===== src/rtl/keypad_code_entry.sv =====
// 4x4 keypad scanner, frame debouncer and 4-digit code accumulator.
// Optional KEYPAD_HEX_FILTER_EN: only 0-9 enter the code, key C clears.
module keypad_code_entry #(
    parameter int clk_freq     = 125_000_000,
    parameter int scan_hz      = 1000,
    parameter int stable_scans = 4,
    parameter int code_len     = 4
) (
    input  logic        clk,
    input  logic        rst,
    input  logic [3:0]  col,
    output logic [3:0]  row,
    input  logic        clear,
    output logic [3:0]  key_code,
    output logic        key_valid,
    output logic        is_a_key_pressed,
    output logic [15:0] password,
    output logic [2:0]  digits,
    output logic        code_ready
);

    localparam int DIV = (clk_freq / scan_hz < 1) ? 1 : clk_freq / scan_hz;
    localparam int TW = $clog2(DIV + 1);
    localparam int CW = $clog2(stable_scans + 1);
    localparam logic [TW-1:0] TLAST = TW'(DIV - 1);
    localparam logic [CW-1:0] CLAST = CW'(stable_scans - 1);
    localparam logic [2:0] DLAST = 3'(code_len - 1);

    typedef enum logic [1:0] {IDLE, CONFIRM, HELD, RELEASE} state_t;

    state_t state_q, state_d;
    logic [TW-1:0] tick_q;
    logic [1:0] row_idx_q;
    logic [1:0] lows_q;
    logic [3:0] fkey_q;
    logic [CW-1:0] cnt_q, cnt_d;
    logic [3:0] cand_q, cand_d;
    logic pressed_q, pressed_d;
    logic [3:0] key_code_q;
    logic key_valid_q;
    logic [15:0] pw_q;
    logic [2:0] dig_q;

    logic tick, frame_done, hit, accept;
    logic [2:0] low_n, sum;
    logic [1:0] low_c, sum_sat;
    logic [3:0] fkey, row_key;
    logic is_digit, clr, store;

    function automatic logic [3:0] keymap(input logic [1:0] r,
                                          input logic [1:0] c);
        logic [3:0] k;
        unique case ({r, c})
            4'h0: k = 4'h1;
            4'h1: k = 4'h2;
            4'h2: k = 4'h3;
            4'h3: k = 4'hA;
            4'h4: k = 4'h4;
            4'h5: k = 4'h5;
            4'h6: k = 4'h6;
            4'h7: k = 4'hB;
            4'h8: k = 4'h7;
            4'h9: k = 4'h8;
            4'hA: k = 4'h9;
            4'hB: k = 4'hC;
            4'hC: k = 4'h0;
            4'hD: k = 4'hF;
            4'hE: k = 4'hE;
            default: k = 4'hD;
        endcase
        return k;
    endfunction

    assign tick = (tick_q == TLAST);
    assign frame_done = tick && (row_idx_q == 2'd3);
    assign row = ~(4'b0001 << row_idx_q);

    always_comb begin
        low_n = '0;
        low_c = '0;
        for (int i = 3; i >= 0; i--) begin
            if (!col[i]) begin
                low_n = low_n + 3'd1;
                low_c = 2'(i);
            end
        end
    end

    // lows_q saturates at 2: any ghost in the frame poisons it
    assign sum = {1'b0, lows_q} + low_n;
    assign sum_sat = (sum >= 3'd2) ? 2'd2 : sum[1:0];
    assign row_key = keymap(row_idx_q, low_c);
    assign fkey = (lows_q == 2'd1) ? fkey_q : row_key;
    assign hit = (sum_sat == 2'd1);

    always_ff @(posedge clk) begin
        if (rst) begin
            tick_q <= '0;
            row_idx_q <= '0;
            lows_q <= '0;
            fkey_q <= '0;
        end else begin
            tick_q <= tick ? '0 : tick_q + 1'b1;
            if (tick) begin
                row_idx_q <= row_idx_q + 2'd1;
                if (frame_done) begin
                    lows_q <= '0;
                end else begin
                    lows_q <= sum_sat;
                    if (low_n == 3'd1) fkey_q <= row_key;
                end
            end
        end
    end

    always_comb begin
        state_d = state_q;
        cnt_d = cnt_q;
        cand_d = cand_q;
        pressed_d = pressed_q;
        accept = 1'b0;
        if (frame_done) begin
            unique case (state_q)
                IDLE: if (hit) begin
                    cand_d = fkey;
                    if (stable_scans <= 1) begin
                        state_d = HELD;
                        accept = 1'b1;
                        pressed_d = 1'b1;
                    end else begin
                        state_d = CONFIRM;
                        cnt_d = CW'(1);
                    end
                end
                CONFIRM: if (hit && fkey == cand_q) begin
                    if (cnt_q >= CLAST) begin
                        state_d = HELD;
                        accept = 1'b1;
                        pressed_d = 1'b1;
                    end else begin
                        cnt_d = cnt_q + 1'b1;
                    end
                end else begin
                    state_d = IDLE;
                end
                HELD: if (!hit) begin
                    if (stable_scans <= 1) begin
                        state_d = IDLE;
                        pressed_d = 1'b0;
                    end else begin
                        state_d = RELEASE;
                        cnt_d = CW'(1);
                    end
                end
                default: if (hit) begin
                    state_d = HELD;
                end else if (cnt_q >= CLAST) begin
                    state_d = IDLE;
                    pressed_d = 1'b0;
                end else begin
                    cnt_d = cnt_q + 1'b1;
                end
            endcase
        end
    end

    always_ff @(posedge clk) begin
        if (rst) begin
            state_q <= IDLE;
            cnt_q <= '0;
            cand_q <= '0;
            pressed_q <= 1'b0;
            key_code_q <= '0;
            key_valid_q <= 1'b0;
        end else begin
            state_q <= state_d;
            cnt_q <= cnt_d;
            cand_q <= cand_d;
            pressed_q <= pressed_d;
            key_valid_q <= accept;
            if (accept) key_code_q <= fkey;
        end
    end

`ifdef KEYPAD_HEX_FILTER_EN
    assign is_digit = (key_code_q <= 4'd9);
    assign clr = clear || (key_valid_q && key_code_q == 4'hC);
`else
    assign is_digit = 1'b1;
    assign clr = clear;
`endif

    assign store = key_valid_q && is_digit && !clr;
    assign code_ready = store && (dig_q == DLAST);

    always_ff @(posedge clk) begin
        if (rst || clr) begin
            pw_q <= '0;
            dig_q <= '0;
        end else if (store) begin
            pw_q <= {pw_q[11:0], key_code_q};
            dig_q <= code_ready ? 3'd0 : dig_q + 3'd1;
        end
    end

    assign key_code = key_code_q;
    assign key_valid = key_valid_q;
    assign is_a_key_pressed = pressed_q;
    assign password = pw_q;
    assign digits = dig_q;

endmodule


===== config.mk =====
export PLATFORM = asap7
export DESIGN_NAME = keypad_code_entry
export DESIGN_NICKNAME = d
export VERILOG_FILES = /design/src/rtl/keypad_code_entry.sv
export SDC_FILE = /design/constraint.sdc
export NUM_CORES = 1
export LEC_CHECK = 0
export BUFFER_PORTS_ARGS = -buffer_cell BUFx2_ASAP7_75t_R
export CAP_MARGIN = 20
export CORE_MARGIN = 1
export CORE_UTILIZATION = 59
export CORNER = WC
export DETAILED_ROUTE_END_ITERATION = 10
export GPL_TIMING_DRIVEN = 0
export PLACE_DENSITY_LB_ADDON = 0.1
export SYNTH_ARGS = -nofsm -noshare
export SYNTH_HDL_FRONTEND = slang
export SYNTH_SLANG_ARGS = --single-unit
export TNS_END_PERCENT = 1

===== constraint.sdc =====
# times in ps, capacitances in fF
create_clock -name clk -period 781 [get_ports clk]
set_clock_uncertainty 15 [all_clocks]
set_input_delay 78.1 -clock clk [delete_from_list [all_inputs] [get_ports clk]]
set_output_delay 78.1 -clock clk [all_outputs]
set_load 2 [all_outputs]

==> run_results.csv, run 1 <==
group,metric,value,unit
setup_path,cp.required,837,ps
placed_design,port_buffers,33,
synth,syn-num-nets,409,
min_path,min_path_cells,2,
timing,fin_tns_setup,0,ps
power_and_ir_drop,p_int,102,uW
timing,slew_violations,0,
clock_network,postCtsResizedCells,0,
setup_path,crit_slowest_cell,"DFFHQNx1",
timing,max_slew_margin,68.4,%
power_and_ir_drop,p_sw,29.0,uW
synth,syn_area_per_cell,0.120,um2
power_and_ir_drop,leakagePower,0.763,uW
synth,syn_inst,402,
timing,finalHoldViolations,0,
synth,yosysTopAreaCell,"DFFHQNx1",
setup_path,slowest_delay,109,ps
floorplanning,ioPinCount,37,
setup_path,cp_num_buf_inv,0,
routing,ant_nets,0,
floorplanning,start_util,60.2,%
setup_path,critPathTopFamily,"simple AND/OR/NAND/NOR gates",
power_and_ir_drop,p_total,132,uW
timing,clock.fmax,1.59,GHz
synth,synth_top_area_share,35.8,%
synth,synth_warnings,1,
routing,post_drt_wl_per_cell,1.58,um
min_path,holdPathEnd,"is_a_key_pressed",
power_and_ir_drop,clkPwrFrac,39.5,%
setup_path,critPathArrivalTime,685,ps
clock_network,cts_buffers,9,
clock_network,htree_num_levels,3,
clock_network,cts_hold_buf,0,
min_path,min_from,"rst",
setup_path,path_depth,8,
floorplanning,die_area,122,um2
setup_path,cpMostUsedCell,"OR3x1",
clock_network,clk_latency,92,ps
synth,ys_seq_area_share,35.8,%
clock_network,path_clk_slew,47,ps
routing,drc,0,
synth,syn_area,48.1,um2
floorplanning,coreArea,79.9,um2
timing,worst_slew_pin_slew,101,ps
setup_path,crit_type,"flop to flop",
routing,drt_iter0_drc,106,
setup_path,rrSetupSlack,152,ps
global_routing,grt_pass1_wl,1380,um
global_routing,grt_pass1_vias,3309,
floorplanning,row_count,33,
placed_design,post-dp-hpwl,605,um
setup_path,crit_path_cell_trace,"OR5x1 > OR3x1 > OR5x1 > OR3x1 > OR3x1 > OR2x2 > XNOR2x1 > AND2x2",
floorplanning,fp.dieH,11.0,um
synth,post-synth-top-count-cell,"DFFHQNx1",
final_layout,syn_to_final_growth,12.4,%
synth,synthArstFlopShare,0,%
synth,ys_types,28,
global_routing,grt-ovfl-total,0,
setup_path,r2r_cells,8,
synth,ys_ff_latch,59,
setup_path,startpoint_type,"flop",
final_layout,fin_nets,453,
job,cap_violations,0,
routing,dr.pass1.iters,2,
placed_design,dp_cells,501,
final_layout,drive_gt1_share,39.3,%
power_and_ir_drop,switching_share,22.0,%
setup_path,path_max_fanout,5,
clock_network,clk_path_buf_depth,2,
power_and_ir_drop,seq_power_share,53.7,%
power_and_ir_drop,peakVddDrop,1.09,mV
global_routing,globalRouteTotalUtil,8.48,%
timing,setup_viol,0,
final_layout,diodes,0,
setup_path,reg2reg_from,"tick_q[0]",
setup_path,worstReg2RegEnd,"tick_q[16]",
timing,period_needed,629,ps
synth,ys_top_cells_by_area,"DFFHQNx1, NAND2x1, OA211x2, BUFx2, AND3x1",
power_and_ir_drop,p_per_area,2440,nW/um2
clock_network,clock_sinks,59,
min_path,hold_class,"input port to flop",
floorplanning,die_x,11.0,um
routing,routed_via_density,6.65,
setup_path,critPathCaptureType,"flop",
routing,wl,817,um
clock_network,cts_setup_buffers,0,
timing,rsz0062_at_grt,"false",
synth,synthFlopType,"DFFHQNx1",
global_routing,grt_max_degree,11,
outcome,outcome,"complete, no violations",
clock_network,cts_tree,"built",
clock_network,cts-root-buf,"BUFx2",
final_layout,fillerInstances,454,
routing,vias,3429,
power_and_ir_drop,combPwrFrac,6.9,%
final_layout,final_cells,516,
timing,period_share,80.5,%
placed_design,gp_congestion,0.549,
synth,synth_common_cells,"DFFHQNx1, INVx1, NAND2x1",
-- per-stage QoR --
stage	hold WS (ps)	cell area, um2	worst slack [ps]	utilization [%]
after global routing	5.57	54.1	133	67.7
final	14.1	54.1	152	67.7
after floorplan	77.9	48.1	185	-
after global placement	75.3	52.4	158	65.7
after CTS	11.1	54.1	150	67.7
after detailed placement	75.7	52.4	157	65.7
-- kinds of logic (layout without fill, tap and decap cells) --
family,count (synthesis),count (layout),share of synthesized area (%)
AND/OR/NAND/NOR,161,161,30.7
buffers and inverters,94,142,11.1
AO/OA/AOI/OAI,76,76,18.5
flip-flops,59,59,35.8
XOR/XNOR,11,11,3.70
adder cells (fa/ha/maj),1,1,0.273
-- placed cells by master, fill, tap and decap left out, types with 3 or more instances in the layout --
cell,synthesis,routed
NAND2x1,44,44
AND4x1,16,16
OA21x2,14,14
NOR2x1,14,14
XNOR2x2,4,4
DFFHQNx1,59,59
BUFx2,42,87
OR3x1,14,14
OR2x2,11,11
AND2x2,18,18
AOI211x1,4,4
XOR2x2,6,6
AOI21x1,5,5
OR4x1,3,3
AND3x1,33,33
OA211x2,30,30
OAI21x1,7,7
AO21x1,12,12
INVx1,52,52
-- power groups by stage --
stage	combinational [uW]	sequential, uW	clock (uW)
4_1_cts	9.03	70.8	52.8
3_5_place_dp	9.00	73.8	0
6_report	9.08	70.8	52.0
3_3_place_gp	8.94	73.8	0
2_1_floorplan	7.74	73.8	0
5_1_grt	9.44	70.8	55.2
-- metal layers --
| metal | track usage [%] | routed length, um | vias up |
|---|---|---|---|
| M1 | - | - | 1418 |
| M2 | 19.4 | 336 | 1804 |
| M3 | 16.6 | 379 | 168 |
| M4 | 1.97 | 67 | 39 |
| M5 | 3.34 | 32 | 0 |
| M6 | 0 | 0 | 0 |
| M7 | 0 | 0 | - |
-- layout make-up --
type                            instances  area [um2]  share of cell area, %
Tap cell                               66        1.92                   3.56
Multi-Input combinational cell        249        25.6                   47.3
Inverter                               52        2.27                   4.21
Clock buffer                           15        1.63                   3.02
Sequential cell                        59        17.2                   31.8
Buffer                                 42        3.06                   5.66
Timing Repair Buffer                   33        2.41                   4.45
-- flip-flops by register name, summed over array words and instances (netlist names), 3 cells and up --
register / cells
cnt_q: 3
fkey_q: 4
tick_q: 17
password: 16
cand_q: 4
digits: 3
key_code: 4
-- worst register-to-register path, stage delays in order (launching register included) --
cell,delay (ps)
DFFHQNx1,109
OR5x1,94
OR3x1,71
OR5x1,97
OR3x1,66
OR3x1,60
OR2x2,46
XNOR2x1,18
AND2x2,31
-- worst max-delay path by stage --
stage | start | end | slack (ps)
after detailed placement | tick_q[3] | tick_q[16] | 157
final | tick_q[0] | tick_q[16] | 152
after global routing | tick_q[0] | tick_q[16] | 133
after global placement | col[1] | key_code[2] | 158
after floorplan | tick_q[3] | tick_q[16] | 185
after CTS | tick_q[0] | tick_q[16] | 150
Power figures use the tool's default switching activity.
==> run 2: changes to the inputs <==
ABC_AREA = 1   (was unset)
CORE_UTILIZATION = 60   (was 59)
clock period = 630 ps   (was 781 ps; I/O delays follow)
==> run 2 against run 1 <==
Utilization up 0.21 points; highest routed layer unchanged; sequential power increased by 23%; total power rose by 19%; global-route usage up 0.14 points; non-clock buffer count is 11 lower; synthesized cell count increased by 11%; sequential cell count stayed put; via count up 3.8%; final area up 7.1%.
==> run_results.csv, run 2 <==
group,metric,value,unit
timing,slew_violations,0,
floorplanning,die_x,11.3,um
floorplanning,start_util,61.4,%
routing,post_drt_wl_per_cell,1.48,um
routing,m4WireLength,59,um
final_layout,fin_nets,495,
placed_design,port_buffers,31,
routing,dr.pass1.iters,4,
clock_network,htree_num_levels,3,
timing,max_slew_margin,62.5,%
routing,drt_iter0_drc,77,
clock_network,path_clk_slew,50,ps
synth,syn_area,52.3,um2
routing,topRoutingLayerUsed,"M5",
clock_network,postCtsResizedCells,0,
setup_path,cpMostUsedCell,"AOI21x1",
synth,synth_warnings,1,
global_routing,grt-ovfl-total,0,
final_layout,final_cells,560,
timing,clock.fmax,1.69,GHz
routing,wl_m2,329,um
setup_path,crit_slowest_cell,"DFFHQNx1",
routing,drc,0,
synth,synth_top_area_share,32.9,%
clock_network,cts_tree,"built",
floorplanning,coreArea,85.3,um2
power_and_ir_drop,p_per_area,2710,nW/um2
synth,syn_inst,446,
clock_network,clock_sinks,59,
placed_design,dp_cells,545,
timing,finalHoldViolations,0,
clock_network,clk_latency,93,ps
clock_network,cts_buffers,9,
synth,ys_types,36,
final_layout,design_area,57.9,um2
timing,worst_slew_pin_slew,120,ps
power_and_ir_drop,leakagePower,0.781,uW
placed_design,post-dp-hpwl,661,um
synth,yosysTopAreaCell,"DFFHQNx1",
setup_path,cp_num_buf_inv,3,
global_routing,grt_pass1_vias,3490,
final_layout,syn_to_final_growth,10.7,%
synth,synthArstFlopShare,0,%
setup_path,slowest_delay,116,ps
setup_path,crit_type,"flop to flop",
min_path,hold_class,"input port to flop",
clock_network,cts-root-buf,"BUFx2",
outcome,outcome,"complete, no violations",
job,cap_violations,0,
synth,ys_seq_area_share,32.9,%
global_routing,grt_pass1_wl,1440,um
power_and_ir_drop,peakVddDrop,1.01,mV
routing,vias,3560,
setup_path,path_max_fanout,6,
routing,wl,831,um
timing,fin_tns_setup,0,ps
synth,synth_common_cells,"INVx1, DFFHQNx1, NOR2x1",
setup_path,critPathTopFamily,"simple AND/OR/NAND/NOR gates",
floorplanning,ioPinCount,37,
setup_path,critPathArrivalTime,642,ps
synth,synthFlopType,"DFFHQNx1",
routing,ant_nets,0,
timing,setup_viol,0,
floorplanning,fp.dieH,11.3,um
global_routing,grt_max_degree,11,
floorplanning,die_area,129,um2
timing,rsz0062_at_grt,"false",
placed_design,place_ws,53.1,ps
routing,dr_wl_m3,411,um
synth,post-synth-top-count-cell,"INVx1",
timing,period_share,93.7,%
clock_network,cts_setup_buffers,0,
setup_path,cp.required,681,ps
final_layout,final_common_cell,"INVx1",
clock_network,clk_path_buf_depth,2,
placed_design,place_area,56.6,um2
synth,syn_area_per_cell,0.117,um2
clock_network,cts_hold_buf,0,
final_layout,regMostFlops,"tick_q",
synth,ys_top_cells_by_area,"DFFHQNx1, AOI21x1, NOR2x1, INVx1, NAND2x1",
setup_path,startpoint_type,"flop",
final_layout,diodes,0,
synth,ys_ff_latch,59,
synth,syn-num-nets,453,
final_layout,drive_gt1_share,28.3,%
setup_path,crit_path_cell_trace,"INVx1 > NOR2x1 > INVx2 > NAND3x1 > AOI21x1 > OAI21x1 > NOR2x2 > NAND3x2 > INVx4 > NAND2x2 > NAND2x1 > AOI21x1",
routing,routed_via_density,6.36,
placed_design,gp_congestion,0.560,
final_layout,layout_common_cells,"INVx1, BUFx2, DFFHQNx1",
timing,period_needed,590,ps
global_routing,globalRouteTotalUtil,8.62,%
floorplanning,row_count,34,
setup_path,critPathCaptureType,"flop",
final_layout,largest_reg_flops,17,
timing,fin_ws,39.6,ps
-- run 2: cell count changes after synthesis, sizes merged, moves of 13 or more --
cell and change:
INV +31, OA211 -13, NOR2 +25, AO21 +15, AOI21 +26
-- run 2: logic make-up (layout without fill, tap and decap cells) --
kind of cell / Yosys count / in the layout / share of synthesized area [%]
simple gates: 164 / 164 / 31.1
buf+inv: 116 / 162 / 13.5
compound gates: 105 / 105 / 21.9
flops: 59 / 59 / 32.9
xor+xnor: 2 / 2 / 0.613
-- run 2: tightest hold or removal path, delay by kind of cell --
family | cells | cell delay (ps)
compound gates | 2 | 43
buf+inv | 1 | 37
-- run 2: layout make-up --
| type | instances | area (um2) |
|---|---|---|
| multi-input combinational | 271 | 28.0 |
| clock buffer | 12 | 1.09 |
| inverter | 83 | 3.94 |
| buffer | 33 | 3.15 |
| timing repair buffer | 31 | 2.26 |
| sequential | 59 | 17.2 |
| tap | 68 | 1.98 |
| fill | 494 | 27.4 |
| clock inverter | 3 | 0.248 |
-- run 2: per-layer routing --
layer | global-route usage (%) | up-vias
M3 | 17.4 | 133
M2 | 18.9 | 1882
M6 | 0 | 0
M5 | 3.20 | 0
M4 | 2.47 | 35
M7 | 0 | -
M1 | - | 1510
-- run 2: report_power, final --
part / switching (uW) / internal, uW / total [uW]
sequential: 0.268 / 86.9 / 87.4
combinational: 8.89 / 5.00 / 14.5
clock: 32.2 / 22.8 / 55.0
-- run 2: per-stage QoR --
stage / util (%) / total power [uW] / hold slack (ps)
global placement: 66.3 / 106 / 63.8
floorplan: - / 104 / 60.9
CTS: 67.9 / 157 / 7.65
global route: 67.9 / 161 / 4.49
detailed placement: 66.3 / 106 / 64.6
finish: 67.9 / 157 / 10.6
-- run 2: final timing paths --
path              from           to  slack (ps)  depth (start not counted)
max reg2reg  lows_q[1]  key_code[0]          40                         12
min reg2reg   cnt_q[2]     cnt_q[2]          63                          1
max          lows_q[1]  key_code[0]          40                         12
min                rst    cand_q[2]          11                          3
==> run 3: changes to the inputs <==
==> constraint.sdc (replaced) <==
# times in ps, capacitances in fF
create_clock -name clk -period 630 [get_ports clk]
set_clock_uncertainty 15 [all_clocks]
set_input_delay 31.5 -clock clk [delete_from_list [all_inputs] [get_ports clk]]
set_output_delay 31.5 -clock clk [all_outputs]
set_load 2 [all_outputs]
==> run 3 against run 2 <==
Critical path type unchanged; critical endpoint unchanged; sequential power hardly changed; count of clock-buffer cells in the layout stayed put; utilization is 0.17 points higher; combinational power hardly changed; setup slack better by 1.4 ps; highest routed layer unchanged.
==> run_results.csv, run 3 (same netlist as run 2, synthesis figures left out) <==
group,metric,value,unit
routing,vias,3594,
routing,wl,840,um
global_routing,grt_max_degree,11,
global_routing,grt_pass1_wl,1450,um
clock_network,cts_tree,"built",
final_layout,fin_nets,497,
floorplanning,row_count,34,
floorplanning,ioPinCount,37,
min_path,hold_class,"input port to flop",
clock_network,cts_buffers,9,
job,cap_violations,0,
clock_network,cts-root-buf,"BUFx2",
placed_design,place_ws,53.1,ps
global_routing,grt_pass1_vias,3492,
setup_path,crit_type,"flop to flop",
clock_network,clk_latency,92,ps
power_and_ir_drop,p_per_area,2700,nW/um2
power_and_ir_drop,clkPwrFrac,35.0,%
timing,finalHoldViolations,0,
placed_design,gp_congestion,0.560,
placed_design,dp_cells,545,
final_layout,syn_to_final_growth,10.9,%
floorplanning,die_area,129,um2
power_and_ir_drop,leakagePower,0.783,uW
timing,fin_tns_setup,0,ps
timing,fin_ws,41.0,ps
routing,dr_wl_m3,420,um
power_and_ir_drop,p_total,157,uW
routing,m4WireLength,57,um
routing,ant_nets,0,
clock_network,clk_path_buf_depth,2,
power_and_ir_drop,p_sw,41.3,uW
power_and_ir_drop,seq_power_share,55.7,%
clock_network,path_clk_slew,50,ps
final_layout,regMostFlops,"tick_q",
routing,post_drt_wl_per_cell,1.49,um
floorplanning,start_util,61.4,%
final_layout,final_cells,562,
routing,drt_iter0_drc,94,
clock_network,clock_sinks,59,
clock_network,postCtsResizedCells,0,
routing,drc,0,
routing,wl_m2,333,um
timing,rsz0062_at_grt,"false",
timing,slew_violations,0,
placed_design,port_buffers,31,
timing,max_slew_margin,62.9,%
global_routing,globalRouteTotalUtil,8.64,%
power_and_ir_drop,p_int,115,uW
routing,topRoutingLayerUsed,"M5",
setup_path,critPathCaptureType,"flop",
routing,dr.pass1.iters,3,
final_layout,layout_common_cells,"INVx1, BUFx2, DFFHQNx1",
timing,worst_slew_pin_slew,119,ps
timing,period_needed,589,ps
global_routing,grt-ovfl-total,0,
clock_network,htree_num_levels,3,
floorplanning,fp.dieH,11.3,um
floorplanning,coreArea,85.3,um2
final_layout,design_area,58.1,um2
power_and_ir_drop,peakVddDrop,1.01,mV
setup_path,critPathArrivalTime,641,ps
final_layout,final_common_cell,"INVx1",
timing,setup_viol,0,
timing,period_share,93.5,%
placed_design,post-dp-hpwl,661,um
setup_path,startpoint_type,"flop",
power_and_ir_drop,combPwrFrac,9.4,%
timing,clock.fmax,1.70,GHz
placed_design,place_area,56.6,um2
final_layout,drive_gt1_share,28.5,%
setup_path,cp.required,681,ps
floorplanning,die_x,11.3,um
routing,routed_via_density,6.40,
final_layout,largest_reg_flops,17,
power_and_ir_drop,switching_share,26.3,%
setup_path,path_max_fanout,6,
final_layout,diodes,0,
outcome,outcome,"complete, no violations",
[run 3: changes by cell type in the layout (fill, tap and decap cells not counted), sizes merged]
cell,before,now
BUF,76,78
[run 3: critical path: stages (launching register included)]
cell and delay (ps):
DFFHQNx1 116, INVx1 39, NOR2x1 65, INVx2 51
NAND3x1 51, AOI21x1 24, OAI21x1 29, NOR2x2 30
NAND3x2 40, INVx4 22, NAND2x2 35, NAND2x1 24
AOI21x1 18
[run 3: power by group through the flow]
| stage | registers (uW) | logic [uW] | clock network (uW) |
|---|---|---|---|
| 2_1_floorplan | 91.2 | 13.1 | 0 |
| 3_3_place_gp | 91.2 | 14.4 | 0 |
| 3_5_place_dp | 91.2 | 14.5 | 0 |
| 4_1_cts | 87.4 | 14.7 | 55.4 |
| 5_1_grt | 87.3 | 15.5 | 58.3 |
| 6_report | 87.4 | 14.7 | 54.9 |
[run 3: repair_timing]
action,CTS,global route
hold buffers,1,1
endpoints found under the hold margin,6,3
setup buffers,0,0
[run 3: routing by layer]
metal	up-vias	GRT usage, %
M7	-	0
M6	0	0
M5	0	3.03
M4	35	2.47
M3	141	17.6
M2	1904	19.0
M1	1514	-
[run 3: cell type report]
type / count / area, um2
timing repair buffer: 33 / 2.41
buffer: 33 / 3.15
clock inverter: 3 / 0.248
fill: 496 / 27.2
tap: 68 / 1.98
multi-input combinational: 271 / 28.0
clock buffer: 12 / 1.09
inverter: 83 / 3.94
sequential: 59 / 17.2
[run 3: final timing paths]
path | from | endpoint | slack [ps] | cells after the start
setup / recovery | lows_q[1] | key_code[0] | 41 | 12
hold / removal | col[0] | lows_q[1] | 9 | 6
setup reg to reg | lows_q[1] | key_code[0] | 41 | 12
hold reg to reg | cnt_q[2] | cnt_q[2] | 63 | 1
[run 3: stage by stage]
stage                     hold slack, ps  utilization (%)
after floorplan                     60.9                -
after global placement              63.8             66.3
after detailed placement            64.6             66.3
after CTS                          0.379             68.0
after global routing                6.74             68.1
final                               9.23             68.1
